The PDK used here is ASAP7 with modified .lib files: the timing, capacitance and power values were changed, while the .lef, .gds and wire RC files are unchanged. All results below are for the modified .lib, and differ from what the original PDK gives.

## src/rtl/serial_subtractor.sv

```systemverilog
// Bit-serial subtractor: diff = a - b - bin, LSB first, one full-subtractor step per clock.
// Start/done handshake; the result and the final borrow hold until the next completion.
module serial_subtractor #(
   parameter int WIDTH = 8
) (
   input  logic             clk,
   input  logic             rst,
   input  logic             start,
   input  logic [WIDTH-1:0] a,
   input  logic [WIDTH-1:0] b,
   input  logic             bin,
   output logic             busy,
   output logic             done,
   output logic [WIDTH-1:0] diff,
   output logic             borrow_out
);

   localparam int CNT_W = $clog2(WIDTH + 1);
   localparam logic [CNT_W-1:0] LAST = CNT_W'(WIDTH - 1);

   typedef enum logic [1:0] {IDLE, RUN, DONE} state_t;

   state_t           state;
   logic [WIDTH-1:0] a_sh;
   logic [WIDTH-1:0] b_sh;
   logic [WIDTH-1:0] res;
   logic [WIDTH-1:0] res_next;
   logic [CNT_W-1:0] cnt;
   logic             bw;
   logic             d_bit;
   logic             bw_next;
   logic             accept;

   function automatic logic fs_diff(input logic x, input logic y, input logic bi);
      return x ^ y ^ bi;
   endfunction

   function automatic logic fs_borrow(input logic x, input logic y, input logic bi);
      return (~x & y) | (~(x ^ y) & bi);
   endfunction

   assign accept  = start && (state != RUN);
   assign d_bit   = fs_diff(a_sh[0], b_sh[0], bw);
   assign bw_next = fs_borrow(a_sh[0], b_sh[0], bw);

   // New bit enters at the MSB end so that after WIDTH steps bit 0 sits at index 0.
   always_comb begin
      res_next = res >> 1;
      res_next[WIDTH-1] = d_bit;
   end

   // Control, borrow register and visible results
   always_ff @(posedge clk) begin
      if (rst) begin
         state      <= IDLE;
         busy       <= 1'b0;
         done       <= 1'b0;
         diff       <= '0;
         borrow_out <= 1'b0;
         cnt        <= '0;
         bw         <= 1'b0;
      end else begin
         case (state)
            IDLE, DONE: begin
               done <= 1'b0;
               if (start) begin
                  state <= RUN;
                  busy  <= 1'b1;
                  bw    <= bin;
                  cnt   <= '0;
               end else begin
                  state <= IDLE;
               end
            end
            RUN: begin
               bw  <= bw_next;
               cnt <= cnt + 1'b1;
               if (cnt == LAST) begin
                  diff       <= res_next;
                  borrow_out <= bw_next;
                  state      <= DONE;
                  busy       <= 1'b0;
                  done       <= 1'b1;
                  cnt        <= '0;
               end
            end
            default: begin
               state <= IDLE;
               busy  <= 1'b0;
               done  <= 1'b0;
            end
         endcase
      end
   end

   // Operand and partial-result shift registers carry no reset; a partial result never reaches diff.
   always_ff @(posedge clk) begin
      if (accept) begin
         a_sh <= a;
         b_sh <= b;
      end else if (state == RUN) begin
         a_sh <= a_sh >> 1;
         b_sh <= b_sh >> 1;
         res  <= res_next;
      end
   end

endmodule

```

## config.mk

```make
export PLATFORM = asap7
export DESIGN_NAME = serial_subtractor
export DESIGN_NICKNAME = d
export VERILOG_FILES = /design/src/rtl/serial_subtractor.sv
export SDC_FILE = /design/constraint.sdc
export NUM_CORES = 1
export LEC_CHECK = 0
export BUFFER_PORTS_ARGS = -buffer_cell BUFx2_ASAP7_75t_R
export CELL_PAD_IN_SITES_DETAIL_PLACEMENT = 1
export CELL_PAD_IN_SITES_GLOBAL_PLACEMENT = 1
export CORE_UTILIZATION = 45
export CORNER = WC
export CTS_CLUSTER_DIAMETER = 8
export DETAILED_ROUTE_END_ITERATION = 6
export GPL_TIMING_DRIVEN = 0
export MAX_ROUTING_LAYER = M5
export PLACE_DENSITY_LB_ADDON = 0.1
export REMOVE_ABC_BUFFERS = 1
export SLEW_MARGIN = 20
export SYNTH_ARGS = -nofsm -noshare
export SYNTH_HDL_FRONTEND = slang
export SYNTH_SLANG_ARGS = --single-unit
export WC_NLDM_LIB_FILES = /design/modified/asap7sc7p5t_AO_RVT_SS_nldm_211120.lib /design/modified/asap7sc7p5t_INVBUF_RVT_SS_nldm_220122.lib /design/modified/asap7sc7p5t_OA_RVT_SS_nldm_211120.lib /design/modified/asap7sc7p5t_SIMPLE_RVT_SS_nldm_211120.lib /design/modified/asap7sc7p5t_SEQ_RVT_SS_nldm_220123.lib
```

## constraint.sdc

```tcl
# times in ps, capacitances in fF
create_clock -name clk -period 410 [get_ports clk]
set_clock_uncertainty 5 [all_clocks]
set_input_delay 61.5 -clock clk [delete_from_list [all_inputs] [get_ports clk]]
set_output_delay 61.5 -clock clk [all_outputs]
set_load 10 [all_outputs]
```

## asap7_excerpts/config.mk

```make
# Some lines of asap7/config.mk
# The design's config.mk overrides what is set with ?=.
export DONT_USE_CELLS          = *x1p*_ASAP7* *xp*_ASAP7*
export DONT_USE_CELLS          += SDF* ICG*
export PLACE_DENSITY ?= 0.60
export MIN_ROUTING_LAYER       ?= M2
export MIN_CLK_ROUTING_LAYER   ?= M4
export MAX_ROUTING_LAYER       ?= M7
```

## asap7_excerpts/tech.lef

```lef
# Some lines of asap7/lef/asap7_tech_1x_201209.lef
LAYER M1
  TYPE ROUTING ;
  DIRECTION VERTICAL ;
  PITCH 0.036 ;
  WIDTH 0.018 ;
END M1
LAYER M2
  TYPE ROUTING ;
  DIRECTION HORIZONTAL ;
  WIDTH 0.018 ;
  PITCH 0.045 0.036 ;
END M2
LAYER M3
  TYPE ROUTING ;
  DIRECTION VERTICAL ;
  PITCH 0.036 ;
  WIDTH 0.018 ;
END M3
LAYER M4
  TYPE ROUTING ;
  DIRECTION HORIZONTAL ;
  PITCH 0.048 ;
  WIDTH 0.024 ;
END M4
LAYER M5
  TYPE ROUTING ;
  DIRECTION VERTICAL ;
  PITCH 0.048 ;
  WIDTH 0.024 ;
END M5
LAYER M6
  TYPE ROUTING ;
  DIRECTION HORIZONTAL ;
  PITCH 0.064 ;
  WIDTH 0.032 ;
END M6
LAYER M7
  TYPE ROUTING ;
  DIRECTION VERTICAL ;
  PITCH 0.064 ;
  WIDTH 0.032 ;
  TYPE ROUTING ;
  DIRECTION VERTICAL ;
END M7
# Some lines of asap7/lef/asap7sc7p5t_28_R_1x_220121a.lef
SITE asap7sc7p5t
  CLASS CORE ;
  SIZE 0.054 BY 0.270 ;
END asap7sc7p5t
```

## asap7_excerpts/setRC.tcl

```tcl
# Some lines of asap7/setRC.tcl
# Resistance in kohm and capacitance in fF, per um of wire. Final timing uses extracted values instead.
set_layer_rc -layer M2 -resistance 4.62311E-02 -capacitance 1.84542E-01
set_layer_rc -layer M3 -resistance 3.63251E-02 -capacitance 1.53955E-01
set_layer_rc -layer M4 -resistance 2.03083E-02 -capacitance 1.89434E-01
set_layer_rc -layer M5 -resistance 1.93005E-02 -capacitance 1.71593E-01
set_layer_rc -layer M6 -resistance 1.18619E-02 -capacitance 1.76146E-01
set_layer_rc -layer M7 -resistance 1.25311E-02 -capacitance 1.47030E-01
set_wire_rc -signal -resistance 3.23151E-02 -capacitance 1.73323E-01
set_wire_rc -clock -resistance 5.13971E-02 -capacitance 1.44549E-01
```

## asap7_excerpts/modified/cells.lib

```liberty
/* modified .lib (not the original values) */
/* Excerpt of the modified library that the flow read. Cells: for some kinds of gate, the type with
   the most total area after synthesis of the first run. Some cells of the worst setup path after
   synthesis of the first run are included. Some of that path's arcs have their delay table, with
   only the index points near the path's slews and loads. Where several tables fit an arc's edges,
   the slowest sets its delay; tables that set no delay on this path are left out. The other tables
   are samples, cut to their first index points. All files have the units and conditions of the
   first. Everything else is left out. */
/* /design/modified/asap7sc7p5t_AO_RVT_SS_nldm_211120.lib (modified) */
library (asap7sc7p5t_AO_RVT_SS_nldm_211120) {
  delay_model : table_lookup;
  capacitive_load_unit (1,ff);
  leakage_power_unit : "1pW";
  time_unit : "1ps";
  voltage_unit : "1V";
  input_threshold_pct_fall : 50;
  input_threshold_pct_rise : 50;
  nom_voltage : 0.63;
  output_threshold_pct_fall : 50;
  output_threshold_pct_rise : 50;
  slew_lower_threshold_pct_fall : 10;
  slew_lower_threshold_pct_rise : 10;
  slew_upper_threshold_pct_fall : 90;
  slew_upper_threshold_pct_rise : 90;
  lu_table_template (delay_template_7x7_x1) {
    variable_1 : input_net_transition;
    variable_2 : total_output_net_capacitance;
  }
  power_lut_template (power_template_7x7_x1) {
    variable_1 : input_transition_time;
    variable_2 : total_output_net_capacitance;
  }
  cell (AO221x1_ASAP7_75t_R) {
    area : 0.1458;
    leakage_power () {
      value : 2468.71;
    }
    pin (Y) {
      direction : output;
      function : "(A1 * A2) + (B1 * B2) + (C)";
      internal_power () {
        related_pin : "C";
        when : "(!A1 * !A2 * !B1 * !B2)";
        rise_power (power_template_7x7_x1) {
          index_1 ("5, 10");
          index_2 ("0.72, 1.44");
          values ( \
            "0.153553, 0.158851", \
            "0.151115, 0.156545" \
          );
        }
      }
    }
    pin (A1) {
      direction : input;
      capacitance : 0.459013;
    }
    pin (A2) {
      direction : input;
      capacitance : 0.424901;
    }
    pin (B1) {
      direction : input;
      capacitance : 0.507839;
    }
    pin (B2) {
      direction : input;
      capacitance : 0.473614;
    }
    pin (C) {
      direction : input;
      capacitance : 0.47029;
    }
  }
  cell (AOI221x1_ASAP7_75t_R) {
    area : 0.20412;
    pin (Y) {
      direction : output;
      function : "(!A1 * !B1 * !C) + (!A1 * !B2 * !C) + (!A2 * !B1 * !C) + (!A2 * !B2 * !C)";
      timing () {
        related_pin : "A2";
        timing_sense : negative_unate;
        timing_type : combinational;
        when : "(A1 * B1 * !B2 * !C)";
        cell_rise (delay_template_7x7_x1) {
          index_1 ("20, 40, 80");
          index_2 ("0.72, 1.44, 2.88");
          values ( \
            "25.2629, 32.2195, 46.0411", \
            "29.0788, 36.2913, 50.1526", \
            "33.8333, 42.0638, 57.3066" \
          );
        }
      }
    }
    pin (A1) {
      direction : input;
      capacitance : 0.861927;
    }
    pin (A2) {
      direction : input;
      capacitance : 0.814514;
    }
    pin (B1) {
      direction : input;
      capacitance : 0.863241;
    }
    pin (B2) {
      direction : input;
      capacitance : 0.821345;
    }
    pin (C) {
      direction : input;
      capacitance : 0.857452;
    }
  }
}
/* /design/modified/asap7sc7p5t_INVBUF_RVT_SS_nldm_220122.lib (modified) */
library (asap7sc7p5t_INVBUF_RVT_SS_nldm_211120) {
  lu_table_template (delay_template_7x7_x1) {
    variable_1 : input_net_transition;
    variable_2 : total_output_net_capacitance;
  }
  power_lut_template (power_template_7x7_x1) {
    variable_1 : input_transition_time;
    variable_2 : total_output_net_capacitance;
  }
  cell (BUFx2_ASAP7_75t_R) {
    area : 0.0729;
    leakage_power () {
      value : 2225.36;
    }
    pin (Y) {
      direction : output;
      function : "A";
    }
    pin (A) {
      direction : input;
      capacitance : 0.471045;
    }
  }
  cell (BUFx6f_ASAP7_75t_R) {
    area : 0.1458;
    pin (Y) {
      direction : output;
      function : "A";
      timing () {
        related_pin : "A";
        timing_sense : positive_unate;
        timing_type : combinational;
        cell_fall (delay_template_7x7_x1) {
          index_1 ("20, 40");
          index_2 ("5.76, 11.52");
          values ( \
            "36.3775, 42.7571", \
            "44.1787, 50.5248" \
          );
        }
      }
    }
    pin (A) {
      direction : input;
      capacitance : 1.04089;
    }
  }
  cell (INVx1_ASAP7_75t_R) {
    area : 0.04374;
    leakage_power () {
      value : 968.806;
    }
    pin (Y) {
      direction : output;
      function : "!A";
      timing () {
        related_pin : "A";
        timing_sense : negative_unate;
        timing_type : combinational;
        cell_rise (delay_template_7x7_x1) {
          index_1 ("5, 10, 20");
          index_2 ("0.72, 1.44");
          values ( \
            "8.94243, 13.161", \
            "10.535, 14.7826", \
            "13.689, 18.0259" \
          );
        }
      }
      internal_power () {
        related_pin : "A";
        rise_power (power_template_7x7_x1) {
          index_1 ("5, 10, 20");
          index_2 ("0.72, 1.44, 2.88");
          values ( \
            "0.139024, 0.14117, 0.142696", \
            "0.13505, 0.138109, 0.139907", \
            "0.130496, 0.132611, 0.134864" \
          );
        }
      }
    }
    pin (A) {
      direction : input;
      capacitance : 0.480376;
    }
  }
}
/* /design/modified/asap7sc7p5t_OA_RVT_SS_nldm_211120.lib (modified) */
library (asap7sc7p5t_OA_RVT_SS_nldm_211120) {
  lu_table_template (delay_template_7x7_x1) {
    variable_1 : input_net_transition;
    variable_2 : total_output_net_capacitance;
  }
  cell (OA21x2_ASAP7_75t_R) {
    area : 0.10206;
    leakage_power () {
      value : 2470.72;
    }
    pin (Y) {
      direction : output;
      function : "(A1 * B) + (A2 * B)";
      timing () {
        related_pin : "A1";
        timing_sense : positive_unate;
        timing_type : combinational;
        cell_rise (delay_template_7x7_x1) {
          index_1 ("5, 10, 20");
          index_2 ("1.44, 2.88, 5.76");
          values ( \
            "40.4644, 48.2393, 61.8096", \
            "42.5161, 50.3017, 63.8765", \
            "47.1421, 54.8907, 68.4757" \
          );
        }
      }
    }
    pin (A1) {
      direction : input;
      capacitance : 0.554045;
    }
    pin (A2) {
      direction : input;
      capacitance : 0.586358;
    }
    pin (B) {
      direction : input;
      capacitance : 0.574137;
    }
  }
}
/* /design/modified/asap7sc7p5t_SIMPLE_RVT_SS_nldm_211120.lib (modified) */
library (asap7sc7p5t_SIMPLE_RVT_SS_nldm_211120) {
  lu_table_template (delay_template_7x7_x1) {
    variable_1 : input_net_transition;
    variable_2 : total_output_net_capacitance;
  }
  cell (AND3x1_ASAP7_75t_R) {
    area : 0.08748;
    leakage_power () {
      value : 1266.55;
    }
    pin (Y) {
      direction : output;
      function : "(A * B * C)";
      timing () {
        related_pin : "A";
        timing_sense : positive_unate;
        timing_type : combinational;
        cell_rise (delay_template_7x7_x1) {
          index_1 ("5, 10");
          index_2 ("0.72, 1.44");
          values ( \
            "40.1301, 47.4304", \
            "41.6449, 48.9021" \
          );
        }
      }
    }
    pin (A) {
      direction : input;
      capacitance : 0.510261;
    }
    pin (B) {
      direction : input;
      capacitance : 0.475354;
    }
    pin (C) {
      direction : input;
      capacitance : 0.474619;
    }
  }
  cell (FAx1_ASAP7_75t_R) {
    area : 0.20412;
    leakage_power () {
      value : 3851.25;
    }
    pin (CON) {
      direction : output;
      function : "(!A * !B) + (!A * !CI) + (!B * !CI)";
      timing () {
        related_pin : "A";
        timing_sense : negative_unate;
        timing_type : combinational;
        cell_rise (delay_template_7x7_x1) {
          index_1 ("5, 10");
          index_2 ("0.72, 1.44, 2.88");
          values ( \
            "37.4411, 49.4189, 73.1732", \
            "39.6282, 51.6426, 75.4538" \
          );
        }
      }
    }
    pin (SN) {
      direction : output;
      function : "(A * B * !CI) + (A * !B * CI) + (!A * B * CI) + (!A * !B * !CI)";
    }
    pin (A) {
      direction : input;
      capacitance : 1.31151;
    }
    pin (B) {
      direction : input;
      capacitance : 1.43502;
    }
    pin (CI) {
      direction : input;
      capacitance : 1.08896;
    }
  }
  cell (NAND2x1_ASAP7_75t_R) {
    area : 0.08748;
    leakage_power () {
      value : 1427.86;
    }
    pin (Y) {
      direction : output;
      function : "(!A) + (!B)";
      timing () {
        related_pin : "A";
        timing_sense : negative_unate;
        timing_type : combinational;
        cell_rise (delay_template_7x7_x1) {
          index_1 ("5, 10, 20");
          index_2 ("0.72, 1.44");
          values ( \
            "11.4731, 15.1111", \
            "12.7333, 16.4025", \
            "15.4449, 19.0918" \
          );
        }
      }
    }
    pin (A) {
      direction : input;
      capacitance : 0.758417;
    }
    pin (B) {
      direction : input;
      capacitance : 0.758044;
    }
  }
  cell (NOR2x1_ASAP7_75t_R) {
    area : 0.08748;
    leakage_power () {
      value : 1825.92;
    }
    pin (Y) {
      direction : output;
      function : "(!A * !B)";
      timing () {
        related_pin : "A";
        timing_sense : negative_unate;
        timing_type : combinational;
        cell_rise (delay_template_7x7_x1) {
          index_1 ("5, 10");
          index_2 ("0.72, 1.44");
          values ( \
            "14.6419, 19.5245", \
            "16.3556, 21.2745" \
          );
        }
      }
    }
    pin (A) {
      direction : input;
      capacitance : 0.846185;
    }
    pin (B) {
      direction : input;
      capacitance : 0.860089;
    }
  }
  cell (OR3x1_ASAP7_75t_R) {
    area : 0.08748;
    pin (Y) {
      direction : output;
      function : "(A) + (B) + (C)";
      timing () {
        related_pin : "B";
        timing_sense : positive_unate;
        timing_type : combinational;
        cell_fall (delay_template_7x7_x1) {
          index_1 ("40, 80, 160");
          index_2 ("1.44, 2.88");
          values ( \
            "61.6121, 71.591", \
            "70.1825, 80.5187", \
            "82.4892, 93.1773" \
          );
        }
      }
    }
    pin (A) {
      direction : input;
      capacitance : 0.422868;
    }
    pin (B) {
      direction : input;
      capacitance : 0.393395;
    }
    pin (C) {
      direction : input;
      capacitance : 0.393796;
    }
  }
  cell (OR4x1_ASAP7_75t_R) {
    area : 0.10206;
    leakage_power () {
      value : 1787;
    }
    pin (Y) {
      direction : output;
      function : "(A) + (B) + (C) + (D)";
      timing () {
        related_pin : "D";
        timing_sense : positive_unate;
        timing_type : combinational;
        cell_fall (delay_template_7x7_x1) {
          index_1 ("20, 40");
          index_2 ("0.72, 1.44");
          values ( \
            "66.2726, 73.2854", \
            "69.8099, 76.831" \
          );
        }
      }
    }
    pin (A) {
      direction : input;
      capacitance : 0.426571;
    }
    pin (B) {
      direction : input;
      capacitance : 0.392608;
    }
    pin (C) {
      direction : input;
      capacitance : 0.389507;
    }
    pin (D) {
      direction : input;
      capacitance : 0.404208;
    }
  }
}
/* /design/modified/asap7sc7p5t_SEQ_RVT_SS_nldm_220123.lib (modified) */
library (asap7sc7p5t_SEQ_RVT_SS_nldm_220123) {
  lu_table_template (delay_template_7x7) {
    variable_1 : input_net_transition;
    variable_2 : total_output_net_capacitance;
  }
  power_lut_template (passive_power_template_7x1) {
    variable_1 : input_transition_time;
  }
  cell (DFFHQNx1_ASAP7_75t_R) {
    area : 0.2916;
    leakage_power () {
      value : 4785.32;
    }
    pin (QN) {
      direction : output;
      function : "IQN";
      timing () {
        related_pin : "CLK";
        timing_sense : non_unate;
        timing_type : rising_edge;
        cell_fall (delay_template_7x7) {
          index_1 ("5, 10");
          index_2 ("2.88, 5.76, 11.52");
          values ( \
            "86.7162, 104.994, 134.945", \
            "88.4651, 106.748, 136.694" \
          );
        }
      }
    }
    pin (CLK) {
      direction : input;
      capacitance : 0.361777;
      internal_power () {
        when : "(!D * !QN)";
        fall_power (passive_power_template_7x1) {
          index_1 ("5, 10, 20");
          values ( \
            "0.7627, 0.759146, 0.752222" \
          );
        }
      }
    }
    pin (D) {
      direction : input;
      capacitance : 0.425028;
    }
    ff (IQN,IQNN) {
      clocked_on : "CLK";
      next_state : "!D";
    }
  }
}
```

Results with the modified .lib:
* Yosys cells after proc, flatten, opt, wreduce, memory -nomap -nowiden
Cells that the tools add are included.
Operators by class: $add $sub $neg 1, eq/ne operators 6, mux-type cells 15, bitwise gates (word level) 9, reductions and logical operators 10
Operators by type and width (count):
- 8-bit 2-to-1 mux | 4
- 4-bit 2-to-1 mux | 2
- 4-bit one-hot mux with 2 select lines | 1
- 2-bit AND reduction | 4
- 4-bit by 1-bit adder with 4-bit output (second input constant) | 1
- 4-bit by 3-bit == test with 1-bit output (second input constant) | 1
- 1-bit 2-to-1 mux | 4
- 2-bit inequality test (second input constant) | 2
- 1-bit inverter | 4
- 1-bit one-hot mux with 2 select lines | 2
- 2-bit one-hot mux with 2 select lines | 1
- 2-bit nonzero test | 2
- 2-bit OR reduction | 2
- 1-bit bitwise AND | 2
- 2-bit by 1-bit == test with 1-bit output (second input constant) | 1
- 2-bit == test (second input constant) | 1
- 2-bit zero test | 1
- 2-bit 2-to-1 mux | 1
- 2-bit by 1-bit inequality test with 1-bit output (second input constant) | 1
- 1-bit bitwise XOR | 2
- 1-bit logical AND | 1
- 1-bit OR | 1
Storage, ports and cells: flip-flop bits (word level) 42, output and inout port bits 11, word-level logic and storage cells 51

* Longest topological paths before layout
Gate-level depths: netlist of the first run.
depth after elaboration 5, gate-level depth with buffers 5, gate-level depth less buffers 5

* Least setup slack after synthesis of the first run
No wires, ideal clock.
path type reg-to-reg, from reg cnt[0], to reg borrow_out, setup time 28.8 ps, arrival time 293.2 ps, path slack 83.0 ps, cell stages (with the launch flop) 5, buffers on the path 1, cell sequence DFFHQNx1 OR3x1 OR4x1 BUFx6f AOI221x1
On the way: word-level cells in the longest chain between the ends 2
Ends and longest elaborated chain:
- start, declared | line 28 | logic [CNT_W-1:0] cnt;
- start signal, assigned | line 77 | cnt <= cnt + 1'b1;
- 4-bit by 3-bit == test with 1-bit output | line 78 | if (cnt == LAST) begin
- 2-bit AND reduction (no line)
- end signal, assigned | line 80 | borrow_out <= bw_next;
- end, declared | line 15 | output logic borrow_out
No other way between the ends. A chain may end at the register's enable or synchronous reset.

* Worst setup path in the final report of the first run
from reg state[0], to reg b_sh[7]
On the way: word-level cells in the longest chain between the ends 3
Ends and longest elaborated chain:
- start, declared | line 23 | state_t state;
- start signal, assigned | line 55 | state <= IDLE;
- start signal, assigned | line 67 | state <= RUN;
- start signal, assigned | line 72 | state <= IDLE;
- 2-bit by 1-bit inequality test with 1-bit output | line 42 | assign accept = start && (state != RUN);
- 1-bit logical AND | line 42
- 8-bit 2-to-1 mux / 2-bit nonzero test (equally long branches)
- end signal, assigned | line 103 | b_sh <= b_sh >> 1;
- end, declared | line 25 | logic [WIDTH-1:0] b_sh;
Several ways; a longest one is shown, not always the timed one.

* Cells and area after synthesis of the first run, for the excerpt's cell types
Cells by type:
- DFFHQNx1 | count 41, total area 11.956 um^2
- AO221x1 | count 15, total area 2.187 um^2
- AOI221x1 | count 8, total area 1.633 um^2
- INVx1 | count 37, total area 1.618 um^2
- OA21x2 | count 15, total area 1.531 um^2
- NOR2x1 | count 16, total area 1.400 um^2
- AND3x1 | count 11, total area 0.962 um^2
- BUFx2 | count 10, total area 0.729 um^2
- NAND2x1 | count 5, total area 0.437 um^2
- FAx1 | count 1, total area 0.204 um^2
- BUFx6f | count 1, total area 0.146 um^2
- OR4x1 | count 1, total area 0.102 um^2
- OR3x1 | count 1, total area 0.087 um^2
- other types (14) | count 41, total area 4.738 um^2
- total | count 203, total area 27.731 um^2

* Worst setup path after synthesis of the first run, arc by arc
No wires, ideal clock.
Launch: path type reg-to-reg, clock arrival at the launching flip-flop 0.0 ps
Arcs:
- DFFHQNx1 | timing arc CLK->QN, edge in and out rise->fall, input slew 0.0 ps, load 3.73 fF, arc delay 90.4 ps, arrival at the output 90.4 ps
- OR3x1 | timing arc B->Y, edge in and out fall->fall, input slew 60.3 ps, load 1.44 fF, arc delay 66.0 ps, arrival at the output 156.4 ps
- OR4x1 | timing arc D->Y, edge in and out fall->fall, input slew 29.9 ps, load 1.04 fF, arc delay 71.1 ps, arrival at the output 227.5 ps
- BUFx6f | timing arc A->Y, edge in and out fall->fall, input slew 28.6 ps, load 8.26 fF, arc delay 42.5 ps, arrival at the output 270.0 ps
- AOI221x1 | timing arc A2->Y, edge in and out fall->rise, input slew 24.1 ps, load 0.43 fF, arc delay 23.2 ps, arrival at the output 293.2 ps
End of the path: arrival time 293.2 ps, required time 376.2 ps, path slack 83.0 ps

Results with the modified .lib:
==> results of run 1 <==
## worst max-delay path, cell delays in order, from the launching register on
cell and delay (ps):
DFFHQNx2 126, INVx4 59, NAND2x2 35, BUFx6f 48, BUFx6f 41, OA211x2 75
## final timing paths
path	startpoint	endpoint	slack, ps	cells past startpoint
worst min-delay path	rst	diff[7]	19	2
worst max-delay path	state[0]	b_sh[7]	8	5
worst max register to register	state[0]	b_sh[7]	8	5
worst min register to register	res[1]	res[1]	73	1
## cell families after synthesis
| kind of cell | synth area share (%) |
|---|---|
| AOI/OAI and AO/OA | 29.2 |
| buffers and inverters | 11.1 |
| and+or+nand+nor | 15.8 |
| DFF | 43.1 |
| adders and majority gates | 0.736 |
## power groups by stage
stage | registers [mW] | clock network, mW | logic (mW)
after floorplan | 0.221 | 0 | 0.0521
after global placement | 0.222 | 0 | 0.0597
after detailed placement | 0.222 | 0 | 0.0626
after CTS | 0.216 | 0.0497 | 0.0631
after global routing | 0.217 | 0.0520 | 0.0657
final | 0.216 | 0.0487 | 0.0628
## registers in the layout (all words and copies together), names as in the netlist
| name | count |
|---|---|
| state | 2 |
| res | 7 |
| bw | 1 |
| done | 1 |
| a_sh | 8 |
| borrow_out | 1 |
| cnt | 4 |
| diff | 8 |
| busy | 1 |
| b_sh | 8 |
## layout make-up
type	count	area, µm²	share of cell area, %
Clock buffer	6	0.569	1.80
Clock inverter	2	0.146	0.461
Inverter	38	1.71	5.39
Multi-Input combinational cell	107	12.8	40.3
Sequential cell	41	12.0	37.9
Tap cell	56	1.63	5.16
Timing Repair Buffer	35	2.83	8.94
## per-layer routing
layer	global-route usage, %	vias to the layer above	wire length [µm]
M1	-	758	-
M2	14.4	1003	207
M3	13.9	75	255
M4	2.37	17	32
M5	1.82	0	12
M6	-	0	0
M7	-	-	0
## cells in the final DEF, fill, tap and decap left out
cell type   n
AND2x2      1
AND3x1     11
AND4x1      9
AND4x2      1
AND5x1      1
AO21x1      1
AO221x1    15
AO31x2      1
AO32x1      1
AOI211x1    2
AOI21x1     7
AOI221x1    8
BUFx10      1
BUFx2      35
BUFx3       1
BUFx4f      1
BUFx6f      3
DFFHQNx1   39
DFFHQNx2    2
FAx1        1
INVx1      37
INVx3       2
INVx4       1
NAND2x1     4
NAND2x2     1
NOR2x1     16
NOR3x1      1
OA211x2     8
OA21x2     15
OA31x2      1
OR3x1       1
OR4x1       1
## what timing repair did
action                                 4_1_cts  5_1_grt
endpoints found under the hold margin        0        0
hold buffers                                 0        0
setup buffers                                2        0
setup endpoints to repair                   17        0
resized for setup                            4        0
## metrics by stage
stage               util [%]  worst slack, ps  std cells  instance area (µm²)
floorplan                  -            -51.4        186                 26.3
global placement        51.3             -143        272                 30.2
detailed placement      52.1            -57.9        275                 30.6
CTS                     53.8             15.3        285                 31.6
global route            53.8             1.76        285                 31.6
finish                  53.8             7.78        285                 31.6
==> results.tsv, run 1 <==
metric	value	unit
outcome	completed	
Skew-Pair Late Insertion Delay	89	ps
final setup fails	0	
first-pass GRT wire length	853	µm
Tmin final	402	ps
vias in the first global route	1895	
P per Cell Area	10300	nW/µm²
largest net degree at the start of global routing	38	
Post-synth top flop	DFFHQNx1	
count leader, synth	DFFHQNx1	
cts bufs inserted	5	
critical setup path kind	reg -> reg	
Global Route Usage Sum	8.74	%
most common library cells after synthesis	DFFHQNx1, INVx1, NOR2x1, AO221x1, OA21x2	
Worst setup SP type	register	
DRC viols	0	
ANT cells	0	
maximum VDD drop	1.97	mV
effective utilization at floorplan	47.2	%
Die W	9.85	µm
clock sink total	41	
ys async rst share	0	%
die area	97.0	µm²
register area share after synthesis	43.1	%
Slew HR	24.8	%
share of post-route cells with drive strength above 1	32.3	%
leading area contributor after synthesis	DFFHQNx1	
gr ovfl total	0	
internal power	0.264	mW
H-tree depth	2	
share of the synthesized area in the top cell type	43.1	%
Area contributors post-synth	DFFHQNx1, AO221x1, AOI221x1, INVx1, OA21x2	
HPWL Detailed	356	µm
initial drt markers	58	
Sw Ratio	19.3	%
setup TNS	0	ps
row cnt	28	
Cells after Synth	203	
Yosys warnings	1	
critical path arrival	483	ps
Syn Area/Cell	0.137	µm²
WL/cell	1.78	µm
Psw	0.0630	mW
Final Cycle Share	98.1	%
RD Place Congestion	0.533	
combinational power share	19.2	%
Via density	6.50	
clock slew at reported path FFs	58	ps
io pins	31	
Crit path required time	491	ps
final wirelength	507	µm
Slew @ Worst Pin	241	ps
RSZ-0062 raised after global routing	false	
Synth Register Bits	41	
Seq pwr share	65.9	%
worst hold path type	in -> reg	
Leak	462	nW
Clock Tree Root	BUFx2	
Yosys cell types	27	
Pre-antenna DRT Iters	4	
Peak Freq	2.49	GHz
Mapped Area	27.7	µm²
Max Cap Viol	0	
I/O Buffers	30	
Fill cells	406	
routed vias	1853	
Critical Path Sink Type	register	
worst-path fanout max	37	
total chip power	0.327	mW
CTS tree	built	
Area Growth Syn to Fin	14.0	%
clock share of power	14.9	%
fin nets	249	
max-slew violation count	0	
core footprint	58.8	µm²
Hold WS	19.0	ps
Die Y	9.85	µm
DRT antenna net count	0	
clk buf depth	2	
final count of hold timing violations	0	
Power figures use the tool's default switching activity.
==> run 2, diff against run 1 <==
--- a/config.mk
+++ b/config.mk
@@ -13,7 +13,6 @@
 export CTS_CLUSTER_DIAMETER = 8
 export DETAILED_ROUTE_END_ITERATION = 6
 export GPL_TIMING_DRIVEN = 0
-export MAX_ROUTING_LAYER = M5
 export PLACE_DENSITY_LB_ADDON = 0.1
 export REMOVE_ABC_BUFFERS = 1
 export SLEW_MARGIN = 20
Results with the modified .lib:
==> results.tsv, run 2 (synthesis results as in run 1) <==
metric	value	unit
outcome	completed	
Peak Freq	2.49	GHz
max-slew violation count	0	
Crit path required time	491	ps
Leak	462	nW
setup slack, reg-to-reg	9	ps
max incr delay on CP	127	ps
commonest non-fill, non-tap cell in the layout	DFFHQNx1	
Critical Path Slowest Stage Cell	DFFHQNx2	
final setup fails	0	
critical setup path kind	reg -> reg	
worst hold path type	in -> reg	
Largest regs	a_sh (8), b_sh (8), diff (8)	
vias in the first global route	1898	
DRC viols	0	
fin nets	249	
gr ovfl total	0	
cts bufs inserted	5	
RSZ-0062 raised after global routing	false	
I/O Buffers	30	
final wirelength	505	µm
die area	97.0	µm²
Critical Path Sink Type	register	
FF-to-FF End	b_sh[7]	
ANT cells	0	
maximum VDD drop	1.97	mV
Min-Delay Path Depth	2	
row cnt	28	
R2R cell count	5	
largest net degree at the start of global routing	38	
first-pass GRT wire length	851	µm
Slew HR	24.9	%
share of post-route cells with drive strength above 1	32.3	%
Tmin final	401	ps
Hold WS	18.9	ps
io pins	31	
Die Y	9.85	µm
Post-CTS Hold Fix Bufs	0	
total chip power	0.327	mW
Die W	9.85	µm
Global Route Usage Sum	6.71	%
Fill cells	406	
clk buf depth	2	
design area	31.6	µm²
WL/cell	1.77	µm
hold-critical path endpoint	diff[7]	
CTS tree	built	
routed vias	1846	
Via density	6.48	
Placement Cell Area	30.6	µm²
initial drt markers	58	
RD Place Congestion	0.508	
Final Cycle Share	97.8	%
M4 wire length	39	µm
effective utilization at floorplan	47.2	%
clock slew at reported path FFs	59	ps
H-tree depth	2	
worst hold path startpoint	rst	
final count of hold timing violations	0	
Critical Path, Cell by Cell	INVx4, NAND2x2, BUFx6f, BUFx6f, OA211x2	
most frequent cells in the layout	DFFHQNx1, INVx1, BUFx2	
Clock Tree Root	BUFx2	
core footprint	58.8	µm²
crit path buf inv count	3	
Pre-antenna DRT Iters	4	
worst-path fanout max	37	
Top delay family on crit path	buffers and inverters	
clock sink total	41	
Skew-Pair Late Insertion Delay	89	ps
M3 wire length	252	µm
Area Growth Syn to Fin	14.0	%
DRT antenna net count	0	
Slew @ Worst Pin	240	ps
M2 wire length	201	µm
Reg2Reg Launch Point	state[0]	
P per Cell Area	10300	nW/µm²
Worst setup SP type	register	
critical path arrival	482	ps
Top cell by count, worst path	BUFx6f	
Util after Layout	53.8	%
Max Cap Viol	0	
HPWL Detailed	356	µm
[run 2: cell counts in the layout (fill, tap and decap cells not counted)]
Identical to the previous run, type by type.
[run 2: worst max-delay path by stage]
stage / startpoint / endpoint / slack, ps / cells after the start
global placement: state[1] / a_sh[7] / -143 / 2
CTS: state[0] / b_sh[7] / 15 / 5
detailed placement: state[0] / bw / -58 / 5
finish: state[0] / b_sh[7] / 9 / 5
floorplan: state[1] / a_sh[7] / -51 / 2
global route: state[0] / b_sh[7] / 2 / 5
[run 2: power by group]
group | total (mW) | internal (mW) | switching (mW) | leakage [nW]
combinational | 0.0628 | 0.0391 | 0.0234 | 264
sequential | 0.216 | 0.203 | 0.0128 | 184
clock | 0.0488 | 0.0218 | 0.0269 | 13.5
[run 2: timing repair]
item	in CTS	in global routing
setup endpoints to repair	17	0
setup buffers	2	0
resized for setup	4	0
[run 2: through the flow]
step | setup slack [ps] | cells | setup TNS, ps
after CTS | 15.4 | 285 | 0
after global placement | -143 | 272 | -3086
final | 8.94 | 285 | 0
after floorplan | -51.4 | 186 | -641
after global routing | 1.76 | 285 | 0
after detailed placement | -57.7 | 275 | -595
[run 2: worst register-to-register path, stage by stage, from the launching register on]
cell and delay, ps:
DFFHQNx2 127, INVx4 61, NAND2x2 40, BUFx6f 48, BUFx6f 41, OA211x2 77
[run 2: area by class of cell]
class                      count  area, µm²  area share (%)
clock buffer                   6      0.569            1.80
tap                           56       1.63            5.16
sequential                    41       12.0            37.9
multi-input combinational    107       12.8            40.3
timing repair buffer          35       2.83            8.94
inverter                      38       1.71            5.39
clock inverter                 2      0.146           0.461
[run 2: per-layer routing]
layer	GRT usage, %	share of wire, %	up-vias
M7	0	0	-
M6	0	0	0
M5	1.86	2.4	0
M4	3.04	7.7	15
M3	13.9	50	74
M2	13.8	40	999
M1	-	-	758
==> run 3, diff against run 2 <==
--- a/config.mk
+++ b/config.mk
@@ -8,8 +8,9 @@
 export BUFFER_PORTS_ARGS = -buffer_cell BUFx2_ASAP7_75t_R
 export CELL_PAD_IN_SITES_DETAIL_PLACEMENT = 1
 export CELL_PAD_IN_SITES_GLOBAL_PLACEMENT = 1
-export CORE_UTILIZATION = 45
+export CORE_UTILIZATION = 47
 export CORNER = WC
+export CTS_BUF_LIST = BUFx8_ASAP7_75t_R
 export CTS_CLUSTER_DIAMETER = 8
 export DETAILED_ROUTE_END_ITERATION = 6
 export GPL_TIMING_DRIVEN = 0
Results with the modified .lib:
==> results.tsv, run 3 (synthesis results as in run 1) <==
metric	value	unit
Critical Path Sink Type	register	
clk buf depth	2	
Final Cycle Share	94.2	%
WL/cell	1.70	µm
M3 wire length	240	µm
DRC viols	0	
cts bufs inserted	5	
worst hold path type	in -> reg	
sequential cell area	12.0	µm²
critical path arrival	451	ps
Clock Tree Root	BUFx8	
max-slew violation count	0	
gr ovfl total	0	
Die Y	9.68	µm
Hold WS	36.3	ps
FF-to-FF End	b_sh[7]	
design area	32.3	µm²
M4 wire length	44	µm
initial drt markers	53	
M2 wire length	188	µm
Critical Path, Cell by Cell	INVx5, NAND2x2, BUFx6f, BUFx6f, OA211x2	
Die W	9.68	µm
Area Growth Syn to Fin	16.5	%
final wirelength	487	µm
hold-critical path endpoint	diff[7]	
total chip power	0.346	mW
final setup fails	0	
I/O Buffers	30	
setup slack, reg-to-reg	24	ps
Non-Filler Instances	286	
Tmin final	386	ps
final count of hold timing violations	0	
share of post-route cells with drive strength above 1	32.6	%
max incr delay on CP	118	ps
core footprint	57.6	µm²
vias in the first global route	1912	
outcome	completed	
clock sink total	41	
routed vias	1921	
dpl cells	275	
Crit path required time	475	ps
Multi-input gate area	12.8	µm²
Via density	6.72	
io pins	31	
die area	93.7	µm²
first-pass GRT wire length	828	µm
ANT cells	0	
Post-CTS Hold Fix Bufs	0	
Slew @ Worst Pin	158	ps
Reg2Reg Launch Point	state[0]	
H-tree depth	2	
Worst setup SP type	register	
Min-Delay Path Depth	2	
Leak	479	nW
Top delay family on crit path	buffers and inverters	
commonest non-fill, non-tap cell in the layout	DFFHQNx1	
Pre-antenna DRT Iters	4	
row cnt	28	
Global Route Usage Sum	6.88	%
crit path buf inv count	3	
Fill cells	397	
R2R cell count	5	
Slew HR	50.5	%
Top cell by count, worst path	BUFx6f	
Placement Cell Area	30.7	µm²
clock slew at reported path FFs	24	ps
RD Place Congestion	0.523	
P per Cell Area	10700	nW/µm²
maximum VDD drop	2.73	mV
worst hold path startpoint	rst	
worst-path fanout max	37	
effective utilization at floorplan	48.2	%
Max Cap Viol	0	
most frequent cells in the layout	DFFHQNx1, INVx1, BUFx2	
Skew-Pair Late Insertion Delay	75	ps
DRT antenna net count	0	
CTS tree	built	
Peak Freq	2.59	GHz
RSZ-0062 raised after global routing	false	
Critical Path Slowest Stage Cell	DFFHQNx2	
HPWL Detailed	343	µm
Largest regs	a_sh (8), b_sh (8), diff (8)	
critical setup path kind	reg -> reg	
largest net degree at the start of global routing	38	
fin nets	250	
## run 3: area by class of cell
type / count / share of cell area (%)
tap: 56 / 5.06
clock inverter: 3 / 0.632
clock buffer: 5 / 2.71
inverter: 38 / 5.33
sequential: 41 / 37.1
multi-input combinational: 107 / 39.5
timing repair buffer: 36 / 9.66
## run 3: timing repair
item,4_1_cts,5_1_grt
setup endpoints to repair,19,1
resized for setup,3,2
setup buffers,1,0
## run 3: power breakdown
part	internal (mW)	switching [mW]
clock network	0.0380	0.0276
logic	0.0397	0.0234
registers	0.204	0.0128
total	0.282	0.0637
## run 3: per-stage QoR
stage | TNS (ps) | setup WS (ps) | util [%]
3_3_place_gp | -3161 | -144 | 52.4
6_report | 0 | 23.9 | 56.1
2_1_floorplan | -641 | -51.4 | -
4_1_cts | 0 | 1.22 | 55.4
5_1_grt | 0 | 13.8 | 56.1
3_5_place_dp | -711 | -66.6 | 53.3
## run 3: how the worst max path moves through the flow
stage / cells after the start / slack (ps) / end / from
6_report: 5 / 24 / b_sh[7] / state[0]
5_1_grt: 5 / 14 / b_sh[7] / state[0]
4_1_cts: 5 / 1 / b_sh[7] / state[0]
3_5_place_dp: 5 / -67 / b_sh[7] / state[0]
3_3_place_gp: 2 / -144 / b_sh[7] / state[1]
2_1_floorplan: 2 / -51 / a_sh[7] / state[1]
## run 3: layer usage
layer	global-route usage [%]	share of wire, %
M7	0	0
M6	0	0
M5	1.88	2.9
M2	14.3	39
M4	3.11	9.0
M3	14.1	49
